File: src/rtl/mul_div_unit.sv
// Iterative 32x32 multiply / 32/32 divide unit: one shift-add or restoring
// shift-subtract step per cycle on operand magnitudes, then a sign-fix pass.
module mul_div_unit (
  input  logic        CLK,
  input  logic        RST,
  input  logic        start,
  input  logic [1:0]  op,
  input  logic [31:0] srcA,
  input  logic [31:0] srcB,
  output logic        busy,
  output logic        done,
  output logic [31:0] hi,
  output logic [31:0] lo
);

  typedef enum logic [1:0] {StIdle, StRun, StFix, StDone} state_e;

  state_e      state_q, state_d;
  logic [4:0]  cnt_q, cnt_d;
  logic [32:0] rem_q, rem_d;    // partial remainder / running product high half
  logic [31:0] quo_q, quo_d;    // dividend->quotient / multiplier->product low half
  logic [31:0] opnd_q, opnd_d;  // divisor or multiplicand magnitude
  logic        is_div_q, is_div_d;
  logic        neg_lo_q, neg_lo_d;
  logic        neg_hi_q, neg_hi_d;
  logic        dz_q, dz_d;
  logic [31:0] hi_q, hi_d, lo_q, lo_d;
  logic        busy_q, busy_d, done_q, done_d;

  logic        accept;
  logic        a_neg, b_neg;
  logic [31:0] a_mag, b_mag;
  logic [32:0] sum, shifted;
  logic [33:0] diff;
  logic [63:0] prod, prod_fix;

  assign accept = start && (state_q == StIdle || state_q == StDone);
  assign a_neg  = op[0] & srcA[31];
  assign b_neg  = op[0] & srcB[31];
  assign a_mag  = a_neg ? -srcA : srcA;
  assign b_mag  = b_neg ? -srcB : srcB;

  // State register
  always_ff @(posedge CLK) begin
    if (RST) begin
      state_q <= StIdle;
    end else begin
      state_q <= state_d;
    end
  end

  // Next-state logic
  always_comb begin
    state_d = state_q;
    case (state_q)
      StIdle:  if (accept) state_d = StRun;
      StRun:   if (cnt_q == 5'd0) state_d = StFix;
      StFix:   if (cnt_q == 5'd0) state_d = StDone;
      StDone:  state_d = accept ? StRun : StIdle;
      default: state_d = StIdle;
    endcase
  end

  // Registered status outputs follow the state being entered
  always_comb begin
    busy_d = (state_d == StRun) || (state_d == StFix);
    done_d = (state_d == StDone);
  end

  // Datapath next-state
  always_comb begin
    cnt_d    = cnt_q;
    rem_d    = rem_q;
    quo_d    = quo_q;
    opnd_d   = opnd_q;
    is_div_d = is_div_q;
    neg_lo_d = neg_lo_q;
    neg_hi_d = neg_hi_q;
    dz_d     = dz_q;
    hi_d     = hi_q;
    lo_d     = lo_q;

    sum      = rem_q + (quo_q[0] ? {1'b0, opnd_q} : 33'd0);
    shifted  = {rem_q[31:0], quo_q[31]};
    diff     = {1'b0, shifted} - {2'b00, opnd_q};
    prod     = {rem_q[31:0], quo_q};
    prod_fix = neg_lo_q ? -prod : prod;

    if (accept) begin
      cnt_d    = 5'd31;
      rem_d    = '0;
      is_div_d = op[1];
      quo_d    = op[1] ? a_mag : b_mag;
      opnd_d   = op[1] ? b_mag : a_mag;
      neg_lo_d = a_neg ^ b_neg;
      neg_hi_d = op[1] ? a_neg : (a_neg ^ b_neg);
      dz_d     = op[1] && (srcB == 32'd0);
    end else begin
      case (state_q)
        StRun: begin
          cnt_d = (cnt_q == 5'd0) ? 5'd1 : cnt_q - 5'd1;
          if (is_div_q) begin
            if (!diff[33]) begin
              rem_d = diff[32:0];
              quo_d = {quo_q[30:0], 1'b1};
            end else begin
              rem_d = shifted;
              quo_d = {quo_q[30:0], 1'b0};
            end
          end else begin
            rem_d = {1'b0, sum[32:1]};
            quo_d = {sum[0], quo_q[31:1]};
          end
        end
        StFix: begin
          if (cnt_q != 5'd0) begin
            cnt_d = 5'd0;
            if (is_div_q) begin
              // Divide-by-zero already leaves |A| as remainder; only the quotient is forced
              quo_d = dz_q ? 32'hFFFF_FFFF : (neg_lo_q ? -quo_q : quo_q);
              rem_d = {1'b0, (neg_hi_q ? -rem_q[31:0] : rem_q[31:0])};
            end else begin
              rem_d = {1'b0, prod_fix[63:32]};
              quo_d = prod_fix[31:0];
            end
          end else begin
            hi_d = rem_q[31:0];
            lo_d = quo_q;
          end
        end
        default: ;
      endcase
    end
  end

  always_ff @(posedge CLK) begin
    if (RST) begin
      cnt_q    <= '0;
      rem_q    <= '0;
      quo_q    <= '0;
      opnd_q   <= '0;
      is_div_q <= 1'b0;
      neg_lo_q <= 1'b0;
      neg_hi_q <= 1'b0;
      dz_q     <= 1'b0;
      hi_q     <= '0;
      lo_q     <= '0;
      busy_q   <= 1'b0;
      done_q   <= 1'b0;
    end else begin
      cnt_q    <= cnt_d;
      rem_q    <= rem_d;
      quo_q    <= quo_d;
      opnd_q   <= opnd_d;
      is_div_q <= is_div_d;
      neg_lo_q <= neg_lo_d;
      neg_hi_q <= neg_hi_d;
      dz_q     <= dz_d;
      hi_q     <= hi_d;
      lo_q     <= lo_d;
      busy_q   <= busy_d;
      done_q   <= done_d;
    end
  end

  assign busy = busy_q;
  assign done = done_q;
  assign hi   = hi_q;
  assign lo   = lo_q;

endmodule

File: config.mk
export PLATFORM = ihp-sg13g2
export DESIGN_NAME = mul_div_unit
export DESIGN_NICKNAME = d
export VERILOG_FILES = /design/src/rtl/mul_div_unit.sv
export SDC_FILE = /design/constraint.sdc
export NUM_CORES = 1
export LEC_CHECK = 0
export ABC_AREA = 0
export BUFFER_PORTS_ARGS = -buffer_cell sg13g2_buf_2
export CAP_MARGIN = 20
export CORE_MARGIN = 24
export CORE_UTILIZATION = 40
export CTS_CLUSTER_SIZE = 5
export DETAILED_ROUTE_END_ITERATION = 10
export GPL_TIMING_DRIVEN = 1
export HOLD_SLACK_MARGIN = 0.1
export PLACE_DENSITY = 0.69
export SLEW_MARGIN = 25
export SYNTH_ARGS = -nofsm -noshare
export SYNTH_HDL_FRONTEND = slang
export SYNTH_SLANG_ARGS = --single-unit
File: constraint.sdc
create_clock -name CLK -period 3 [get_ports CLK]
set_input_delay 0 -clock CLK [delete_from_list [all_inputs] [get_ports CLK]]
set_output_delay 0 -clock CLK [all_outputs]
set_load 0.005 [all_outputs]
==> results of run 1 <==
-- flip-flops by register name, summed over array words and instances, names as in the netlist, 2 cells and up --
signal / flops
lo: 32
state_q: 2
hi: 32
opnd_q: 32
cnt_q: 5
quo_q: 32
rem_q: 33
-- Yosys cell counts, types with 30 or more instances --
cell type | count | area [um^2]
xnor2_1 | 133 | 1930
a221oi_1 | 67 | 973
nor2_1 | 266 | 1930
and2_1 | 34 | 308
nor3_1 | 69 | 626
xor2_1 | 49 | 711
nand2b_1 | 79 | 717
buf_1 | 290 | 2100
a22oi_1 | 58 | 629
mux2_1 | 30 | 544
a21oi_1 | 289 | 2620
o21ai_1 | 260 | 2360
inv_1 | 74 | 403
nand3_1 | 55 | 499
nand2_1 | 355 | 2580
dfrbpq_1 | 174 | 8520
a21o_1 | 43 | 546
nor2b_1 | 51 | 463
-- per-layer routing --
layer   global-route usage, %  vias to the layer above  routed length [um]
Metal1                      -                     9303                   -
Metal5                      0                        -                 180
Metal4                  0.726                       23                7310
Metal3                   15.6                     1033               35400
Metal2                   26.0                     8732               41100
-- kinds of logic (layout without fill, tap and decap cells) --
group,count (synthesis),after routing,synth area share [%]
AOI/OAI and AO/OA,718,718,23.6
xor gates and xnor gates,182,182,8.72
buffers and inverters,394,638,9.39
DFF,174,174,28.1
muxes,30,30,1.80
other,1,174,0.0240
and+or+nand+nor,1028,1028,28.4
-- cells in the final DEF, fill, tap and decap left out, types with 13 or more instances in the layout --
| cell | netlist | routed |
|---|---|---|
| buf_1 | 290 | 271 |
| nand4_1 | 16 | 16 |
| a21oi_1 | 289 | 289 |
| xor2_1 | 49 | 49 |
| nand2b_1 | 79 | 79 |
| mux2_1 | 30 | 30 |
| xnor2_1 | 133 | 133 |
| buf_8 | 1 | 37 |
| nand3_1 | 55 | 55 |
| and2_1 | 34 | 34 |
| nor2b_1 | 51 | 51 |
| a22oi_1 | 58 | 58 |
| dlygate4sd3_1 | 0 | 76 |
| nor3_1 | 69 | 69 |
| nand2_1 | 355 | 355 |
| dfrbpq_1 | 174 | 173 |
| or2_1 | 25 | 25 |
| a21o_1 | 43 | 43 |
| inv_1 | 74 | 88 |
| buf_16 | 0 | 16 |
| nor2_1 | 266 | 266 |
| or3_1 | 14 | 14 |
| tiehi | 1 | 174 |
| buf_2 | 20 | 144 |
| o21ai_1 | 260 | 260 |
| nor4_1 | 17 | 16 |
| a221oi_1 | 67 | 67 |
| nand3b_1 | 13 | 13 |
-- worst max-delay path: stages --
cell	delay, ns
dlygate4sd3_1	0.37
buf_2	0.09
inv_1	0.04
and4_1	0.16
nand2b_1	0.12
nor3_2	0.14
nand3b_1	0.12
buf_4	0.11
nor4_2	0.19
nand3_1	0.13
buf_4	0.11
nor4_2	0.18
nand2_1	0.11
o21ai_1	0.12
xor2_1	0.12
dlygate4sd3_1	0.42
o21ai_1	0.09
dlygate4sd3_1	0.38
nor2b_1	0.09
-- power groups by stage --
stage	sequential, uW	clock (uW)	combinational (uW)
after CTS	3500	2450	2180
final	3500	2430	2240
after global routing	3520	2560	2440
after global placement	3520	0	2040
after detailed placement	3530	0	2090
after floorplan	3380	0	1640
-- worst max path at each step --
stage / to / start
3_5_place_dp: rem_q[30] / opnd_q[2]
3_3_place_gp: rem_q[30] / quo_q[0]
5_1_grt: rem_q[30] / quo_q[0]
6_report: opnd_q[29] / srcB[4]
4_1_cts: opnd_q[29] / srcB[4]
2_1_floorplan: rem_q[31] / quo_q[1]
-- stage by stage --
step           util [%]  setup WS, ns  hold slack [ns]  instances
2_1_floorplan         -         0.350            0.152       2700
3_3_place_gp       43.4         0.179            0.202       2797
3_5_place_dp       43.4         0.150            0.204       2797
4_1_cts            47.2        0.0419            0.101       2936
5_1_grt            47.3        0.0103            0.122       2944
6_report           47.3         0.169            0.113       2944
-- area by class of cell --
cell class | count | area share (%)
clock buffer | 49 | 4.25
multi-input combinational | 1958 | 53.5
clock inverter | 14 | 0.215
timing repair buffer | 501 | 13.3
sequential | 174 | 24.1
tie | 174 | 3.57
inverter | 74 | 1.14
-- what timing repair did --
| action | in CTS | in global routing |
|---|---|---|
| setup buffers | 0 | 8 |
| hold buffers | 76 | 0 |
| gates resized for setup | 0 | 2 |
| setup endpoints to repair | 0 | 10 |
| hold endpoints to repair | 65 | 0 |
==> flow_metrics.tcl, run 1 <==
set metrics [dict create \
    die_w_um 323 \
    grt_start_max_net_pins 17 \
    whs_endpoint "opnd_q[15]" \
    global_route.overflow_total 0 \
    detailed_place_hpwl_um 68400 \
    yosys_most_used_dff "dfrbpq_1" \
    internal_power_uw 5830 \
    placedInstanceArea_um2 32500 \
    diodes 0 \
    final_net_count 3001 \
    number_of_port_buffers 134 \
    clk_pin_slew_worst_paths_ns 0.03 \
    nWellTaps 0 \
    ys_ff_latch 174 \
    critPathCaptureType "flop" \
    flow.area_growth_from_synthesis_pct 16.8 \
    netSwitchingPower_uw 2340 \
    max_slew_violations 0 \
    worst_slew_margin_rel_pct 83.7 \
    cp.required_ns 3.25 \
    final_period_minus_worst_setup_slack_ns 2.83 \
    core_area_um2 74900 \
    hold_fails_final_rpt 0 \
    sequential_cell_area_um2 8530 \
    outcome "complete, but fails checks" \
    floorplan.die_area_um2 104000 \
    worstHoldStart "srcA[15]" \
    seq_area_frac_synth_pct 28.1 \
    chipHeight_um 323 \
    clock_sink_count 174 \
    power_uw 8170 \
    share_comb_of_total_power_pct 27.4 \
    synthesis.area_um2 30300 \
    start_util_pct 40.5 \
    multi_input_area_um2 18900 \
    numCtsBuffers 49 \
    synth_cells 2527 \
    htree_num_levels 5 \
    cts-root-buf "buf_8" \
    worst_setup_sp_type "primary input" \
    timing.rr.start "quo_q[0]" \
    peakVddDrop_mv 5.82 \
    r2r_end "rem_q[31]" \
    via_count_of_the_first_global_routing_pass 18200 \
    violations "fanout limit" \
    power.static_leakage_uw 2.62 \
    share_of_power_burned_in_the_clock_network_pct 29.7 \
    route.vias.total 19100 \
    antenna_found_initial 0 \
    setup-violations-final 0 \
    postRouteWirelength_um 84000 \
    grt_pass1_wl_um 127000 \
    timing.hold.worst.class "primary input to flop" \
    maxClockFrequency_mhz 353 \
    yosys_warnings 1 \
    setup_total_negative_slack_ns 0 \
    gp_congestion 0.569 \
    fraction_of_final_layout_cells_with_drive_strength_greater_than_1_pct 7.40 \
    maxCapViolations 0 \
    drv_fanout 1 \
    wire_per_inst_um 28.5 \
    clock_path_buffers 3 \
    floorplan.io_pins 135 \
    crit_arrival_ns 3.08 \
    power-per-cell-area_nw_per_um2 231 \
    dr.first_iter.drc_count 1388 \
    worstPathMaxFanout 5 \
    reg2reg_setup_slack_ns 0.22 \
    layout_worst_path_cycle_share_pct 94.4 \
    drcViolationCount 0 \
    rsz0062_at_grt "no" \
    grt_util_all_layers_pct 10.3 \
    final_design_area_no_fill_um2 35400 \
    synth.lib_cells_used.distinct 34 \
    clock_latency_ns 0.39 \
    worstRegToRegCells 14 \
    detail-route-antenna-nets 0 \
    syn-mean-instance-area_um2 12.0 \
    classification_of_the_worst_setup_path "primary input to flop" \
    cts_tree "done" \
    filler_cell_count 4645 \
    detailedRoute.firstPassIterationCount 7 \
    measured_slew_at_the_worst_slew_check_pin_ns 0.409 \
    seq_power_share_pct 42.9 \
    p_sw_share_pct 28.6 \
    hold_path_depth 5 \
    clock_skew_ns 0.0127 \
    routed_via_density 6.48 \
    num_rows 72 \
]
Power figures use the tool's default switching activity.
==> inputs of run 2 (changes only) <==
--- a/config.mk
+++ b/config.mk
@@ -14,6 +14,7 @@
 export DETAILED_ROUTE_END_ITERATION = 10
 export GPL_TIMING_DRIVEN = 1
 export HOLD_SLACK_MARGIN = 0.1
+export MAX_ROUTING_LAYER = Metal4
 export PLACE_DENSITY = 0.69
 export SLEW_MARGIN = 25
 export SYNTH_ARGS = -nofsm -noshare
==> flow_metrics.tcl, run 2 (same netlist as run 1, synthesis figures left out) <==
set metrics [dict create \
    outcome "complete, but fails checks" \
    violations "fanout limit" \
    floorplan.io_pins 135 \
    wire_per_inst_um 28.6 \
    start_util_pct 40.5 \
    crit_arrival_ns 3.08 \
    detail-route-antenna-nets 0 \
    nWellTaps 0 \
    floorplan.die_area_um2 104000 \
    final_period_minus_worst_setup_slack_ns 2.90 \
    path_cells "inv_1, a221oi_1, nor2_1, or4_1, a221oi_1, nand3b_1, a221oi_1, or4_1, nand3_1, buf_1, nand2_1, buf_8, o21ai_1, nand2_1, a221oi_1" \
    critical_path.slowest_cell "a221oi_1" \
    antenna_found_initial 0 \
    final_net_count 2998 \
    critPathCaptureType "flop" \
    detailedRoute.firstPassIterationCount 5 \
    clock_sink_count 174 \
    flow.area_growth_from_synthesis_pct 16.7 \
    largest_register_ffs 33 \
    chipHeight_um 323 \
    drv_fanout 1 \
    pre_cts_ws_ns 0.150 \
    final_core_util_pct 47.2 \
    layout_commonest_cell "nand2_1" \
    layout_worst_path_cycle_share_pct 96.6 \
    cp.required_ns 3.18 \
    global_route.overflow_total 0 \
    clock_latency_ns 0.39 \
    cts_tree "done" \
    dr.first_iter.drc_count 1456 \
    via_count_of_the_first_global_routing_pass 18300 \
    largest_reg_by_ff_count "rem_q" \
    rsz0062_at_grt "yes" \
    number_of_port_buffers 134 \
    numCtsBuffers 49 \
    num_rows 72 \
    maxClockFrequency_mhz 345 \
    peakVddDrop_mv 5.86 \
    measured_slew_at_the_worst_slew_check_pin_ns 0.439 \
    setup-violations-final 0 \
    setup_slack_ns 0.101 \
    slowest_cell_delay_on_critical_path_ns 0.29 \
    postRouteWirelength_um 84000 \
    maxCapViolations 0 \
    clk_pin_slew_worst_paths_ns 0.03 \
    max_slew_violations 0 \
    classification_of_the_worst_setup_path "flop to flop" \
    routed_via_density 6.46 \
    fraction_of_final_layout_cells_with_drive_strength_greater_than_1_pct 7.38 \
    grt_start_max_net_pins 17 \
    route.vias.total 19000 \
    timing.hold.worst.class "primary input to flop" \
    grt_util_all_layers_pct 14.2 \
    grt_pass1_wl_um 127000 \
    clock_path_buffers 3 \
    die_w_um 323 \
    crit_buf_inv 3 \
    drcViolationCount 0 \
    setup_total_negative_slack_ns 0 \
    power.static_leakage_uw 2.62 \
    most_used_cells_in_the_layout_excluding_fill_and_tap_cells "nand2_1, a21oi_1, buf_1" \
    hold_fails_final_rpt 0 \
    worst_slew_margin_rel_pct 82.5 \
    kind_of_cell_with_the_highest_combined_delay_on_the_critical_path "simple AND/OR/NAND/NOR gates" \
    critical-path-top-cell-by-count "a221oi_1" \
    core_area_um2 74900 \
    gp_congestion 0.711 \
    power-per-cell-area_nw_per_um2 231 \
    worst_setup_sp_type "flop" \
    worstPathMaxFanout 7 \
    diodes 0 \
    htree_num_levels 5 \
    clock_skew_ns 0.0114 \
    detailed_place_hpwl_um 68400 \
    cts-root-buf "buf_8" \
]
-- run 2: repair_timing --
| item | CTS | global route |
|---|---|---|
| setup buffers | 0 | 5 |
| endpoints found under the hold margin | 65 | 0 |
| gates resized for setup | 0 | 3 |
| setup endpoints to repair | 0 | 10 |
| hold buffers | 76 | 0 |
-- run 2: cell type report --
cell class	instances	area, um^2
fill	4650	39500
multi-input combinational	1958	18900
sequential	174	8530
timing repair buffer	498	4660
clock buffer	49	1500
tie	174	1260
inverter	74	403
clock inverter	14	76.2
-- run 2: tightest hold or removal path, stage by stage --
cell	delay, ns
buf_2	0.07
xnor2_1	0.10
mux2_1	0.17
nand2_1	0.06
a21oi_1	0.06
-- run 2: power breakdown --
part           internal [uW]  total (uW)  switching [uW]
logic                    886        2240            1350
registers               3340        3500             165
clock network           1600        2430             830
-- run 2: routing by layer --
layer	GRT usage [%]	wire length (um)	vias to the layer above
Metal4	0.795	6600	0
Metal2	25.9	42000	8740
Metal1	-	-	9300
Metal5	-	0	-
Metal3	15.6	35500	962
-- run 2: worst paths after layout --
path | from | endpoint | slack (ns) | depth (start not counted)
setup / recovery | rem_q[1] | rem_q[14] | 0.10 | 15
hold / removal | srcA[16] | opnd_q[16] | 0.12 | 5
setup reg to reg | rem_q[1] | rem_q[14] | 0.10 | 15
hold reg to reg | hi[3] | hi[3] | 0.30 | 2
-- run 2: stage by stage --
step	total power [uW]	hold WS (ns)	cell area (um^2)	std cells
final	8180	0.120	35400	2941
after global routing	8520	0.118	35400	2941
after CTS	8130	0.101	35300	2936
after detailed placement	5610	0.204	32500	2797
after global placement	5570	0.202	32500	2797
after floorplan	5020	0.152	31600	2700
==> inputs of run 3 (changes only) <==
--- a/config.mk
+++ b/config.mk
@@ -8,6 +8,8 @@
 export ABC_AREA = 0
 export BUFFER_PORTS_ARGS = -buffer_cell sg13g2_buf_2
 export CAP_MARGIN = 20
+export CELL_PAD_IN_SITES_DETAIL_PLACEMENT = 1
+export CELL_PAD_IN_SITES_GLOBAL_PLACEMENT = 1
 export CORE_MARGIN = 24
 export CORE_UTILIZATION = 40
 export CTS_CLUSTER_SIZE = 5
@@ -15,7 +17,7 @@
 export GPL_TIMING_DRIVEN = 1
 export HOLD_SLACK_MARGIN = 0.1
 export MAX_ROUTING_LAYER = Metal4
-export PLACE_DENSITY = 0.69
+export PLACE_DENSITY = 0.83
 export SLEW_MARGIN = 25
 export SYNTH_ARGS = -nofsm -noshare
 export SYNTH_HDL_FRONTEND = slang
==> flow_metrics.tcl, run 3 (same netlist as run 1, synthesis figures left out) <==
set metrics [dict create \
    share_of_power_burned_in_the_clock_network_pct 29.4 \
    route.vias.total 19700 \
    maxClockFrequency_mhz 341 \
    final_net_count 3006 \
    worst_slew_margin_rel_pct 78.8 \
    postRouteWirelength_um 95600 \
    wire_per_inst_um 32.4 \
    measured_slew_at_the_worst_slew_check_pin_ns 0.533 \
    slowest_cell_delay_on_critical_path_ns 0.40 \
    critical_path.slowest_cell "dlygate4sd3_1" \
    fraction_of_final_layout_cells_with_drive_strength_greater_than_1_pct 7.53 \
    htree_num_levels 5 \
    dr.first_iter.drc_count 1598 \
    via_count_of_the_first_global_routing_pass 19300 \
    start_util_pct 40.5 \
    numCtsBuffers 49 \
    cts-root-buf "buf_8" \
    global_route.overflow_total 0 \
    netSwitchingPower_uw 2430 \
    clk_pin_slew_worst_paths_ns 0.03 \
    p_sw_share_pct 29.5 \
    antenna_found_initial 0 \
    drv_fanout 1 \
    detailed_place_hpwl_um 73400 \
    routed_via_density 6.66 \
    fin_worst_hold_slack_ns 0.162 \
    detailedRoute.firstPassIterationCount 5 \
    grt_util_all_layers_pct 16.2 \
    drcViolationCount 0 \
    crit_arrival_ns 3.20 \
    setup_total_negative_slack_ns 0 \
    die_w_um 323 \
    power_uw 8250 \
    timing.hold.worst.class "primary input to flop" \
    violations "fanout limit" \
    rsz0062_at_grt "yes" \
    max_slew_violations 0 \
    power-per-cell-area_nw_per_um2 233 \
    largest_reg_by_ff_count "rem_q" \
    detail-route-antenna-nets 0 \
    num_rows 72 \
    internal_power_uw 5820 \
    diodes 0 \
    layout_worst_path_cycle_share_pct 97.9 \
    share_comb_of_total_power_pct 28.1 \
    cp.required_ns 3.26 \
    cts_tree "done" \
    power.static_leakage_uw 2.31 \
    floorplan.io_pins 135 \
    worstPathMaxFanout 4 \
    flow.area_growth_from_synthesis_pct 17.1 \
    chipHeight_um 323 \
    number_of_port_buffers 134 \
    clock_sink_count 174 \
    worst_setup_sp_type "primary input" \
    maxCapViolations 0 \
    largest_register_ffs 33 \
    grt_pass1_wl_um 143000 \
    critPathCaptureType "flop" \
    path_cells "dlygate4sd3_1, buf_2, inv_1, and4_1, nand2b_1, nor3_2, nand3b_1, nor4_2, nand3_1, buf_4, nor4_2, nand3_1, o21ai_1, nand3_1, dlygate4sd3_1, a221oi_1, dlygate4sd3_1" \
    outcome "complete, but fails checks" \
    hold_fails_final_rpt 0 \
    final_period_minus_worst_setup_slack_ns 2.94 \
    classification_of_the_worst_setup_path "primary input to flop" \
    layout_commonest_cell "nand2_1" \
    setup-violations-final 0 \
    clock_latency_ns 0.39 \
    grt_start_max_net_pins 17 \
    filler_cell_count 5651 \
    nWellTaps 0 \
    gp_congestion 0.672 \
    most_used_cells_in_the_layout_excluding_fill_and_tap_cells "nand2_1, a21oi_1, buf_1" \
    core_area_um2 74900 \
    clock_skew_ns 0.0148 \
    floorplan.die_area_um2 104000 \
    seq_power_share_pct 42.5 \
    clock_path_buffers 3 \
    peakVddDrop_mv 4.50 \
]
## run 3: cell count changes in the layout (fill, tap and decap cells not counted)
cell / before / now
buf_4: 4 / 3
nor4_1: 16 / 14
buf_2: 144 / 149
dlygate4sd3_1: 76 / 83
nor4_2: 9 / 11
buf_1: 270 / 269
buf_8: 37 / 35
nand2b_2: 0 / 1
nand2b_1: 79 / 78
## run 3: what timing repair did
action,CTS,global route
resized for setup,0,9
hold buffers,83,0
setup endpoints to repair,1,17
hold endpoints to repair,63,0
setup buffers,1,18
pin swaps,2,10
## run 3: per-stage QoR
step | setup WS, ns | utilization (%) | area [um^2] | std cells
2_1_floorplan | 0.350 | - | 31600 | 2700
3_3_place_gp | 0.0804 | 43.2 | 32300 | 2784
3_5_place_dp | 0.0157 | 43.2 | 32300 | 2784
4_1_cts | 0.00198 | 47.1 | 35300 | 2931
5_1_grt | -0.0643 | 47.4 | 35500 | 2949
6_report | 0.0645 | 47.4 | 35500 | 2949
## run 3: power by group through the flow
stage	Combinational [uW]	Clock, uW	Sequential, uW
6_report	2320	2430	3510
5_1_grt	2520	2570	3530
4_1_cts	2230	2450	3500
3_5_place_dp	2110	0	3530
3_3_place_gp	2030	0	3520
2_1_floorplan	1640	0	3380
## run 3: worst paths after layout
check / startpoint / end / slack [ns] / cells after the start
hold reg to reg: hi[6] / hi[6] / 0.29 / 2
hold / removal: srcB[9] / opnd_q[9] / 0.16 / 5
setup / recovery: srcB[4] / opnd_q[31] / 0.06 / 17
setup reg to reg: opnd_q[11] / rem_q[30] / 0.20 / 16
## run 3: layer usage
metal / share of wire, % / wire length [um] / track usage (%) / vias to the layer above
Metal5: 0 / 0 / - / -
Metal4: 7.8 / 7460 / 0.738 / 0
Metal3: 41 / 39400 / 17.1 / 972
Metal2: 51 / 48700 / 30.5 / 9373
Metal1: - / - / - / 9310
## run 3: worst max-delay path: cells and delay by family
kind	cells	cell delay (ns)
AOI/OAI and AO/OA	2	0.32
buffers and inverters	6	1.40
and+or+nand+nor	9	1.48
## run 3: area by class of cell
cell class | instances | area (um^2) | area share (%)
Clock buffer | 49 | 1500 | 4.24
Tie cell | 174 | 1260 | 3.56
Clock inverter | 14 | 76.2 | 0.215
Multi-Input combinational cell | 1958 | 19000 | 53.4
Sequential cell | 174 | 8530 | 24.0
Timing Repair Buffer | 506 | 4750 | 13.4
Inverter | 74 | 403 | 1.14
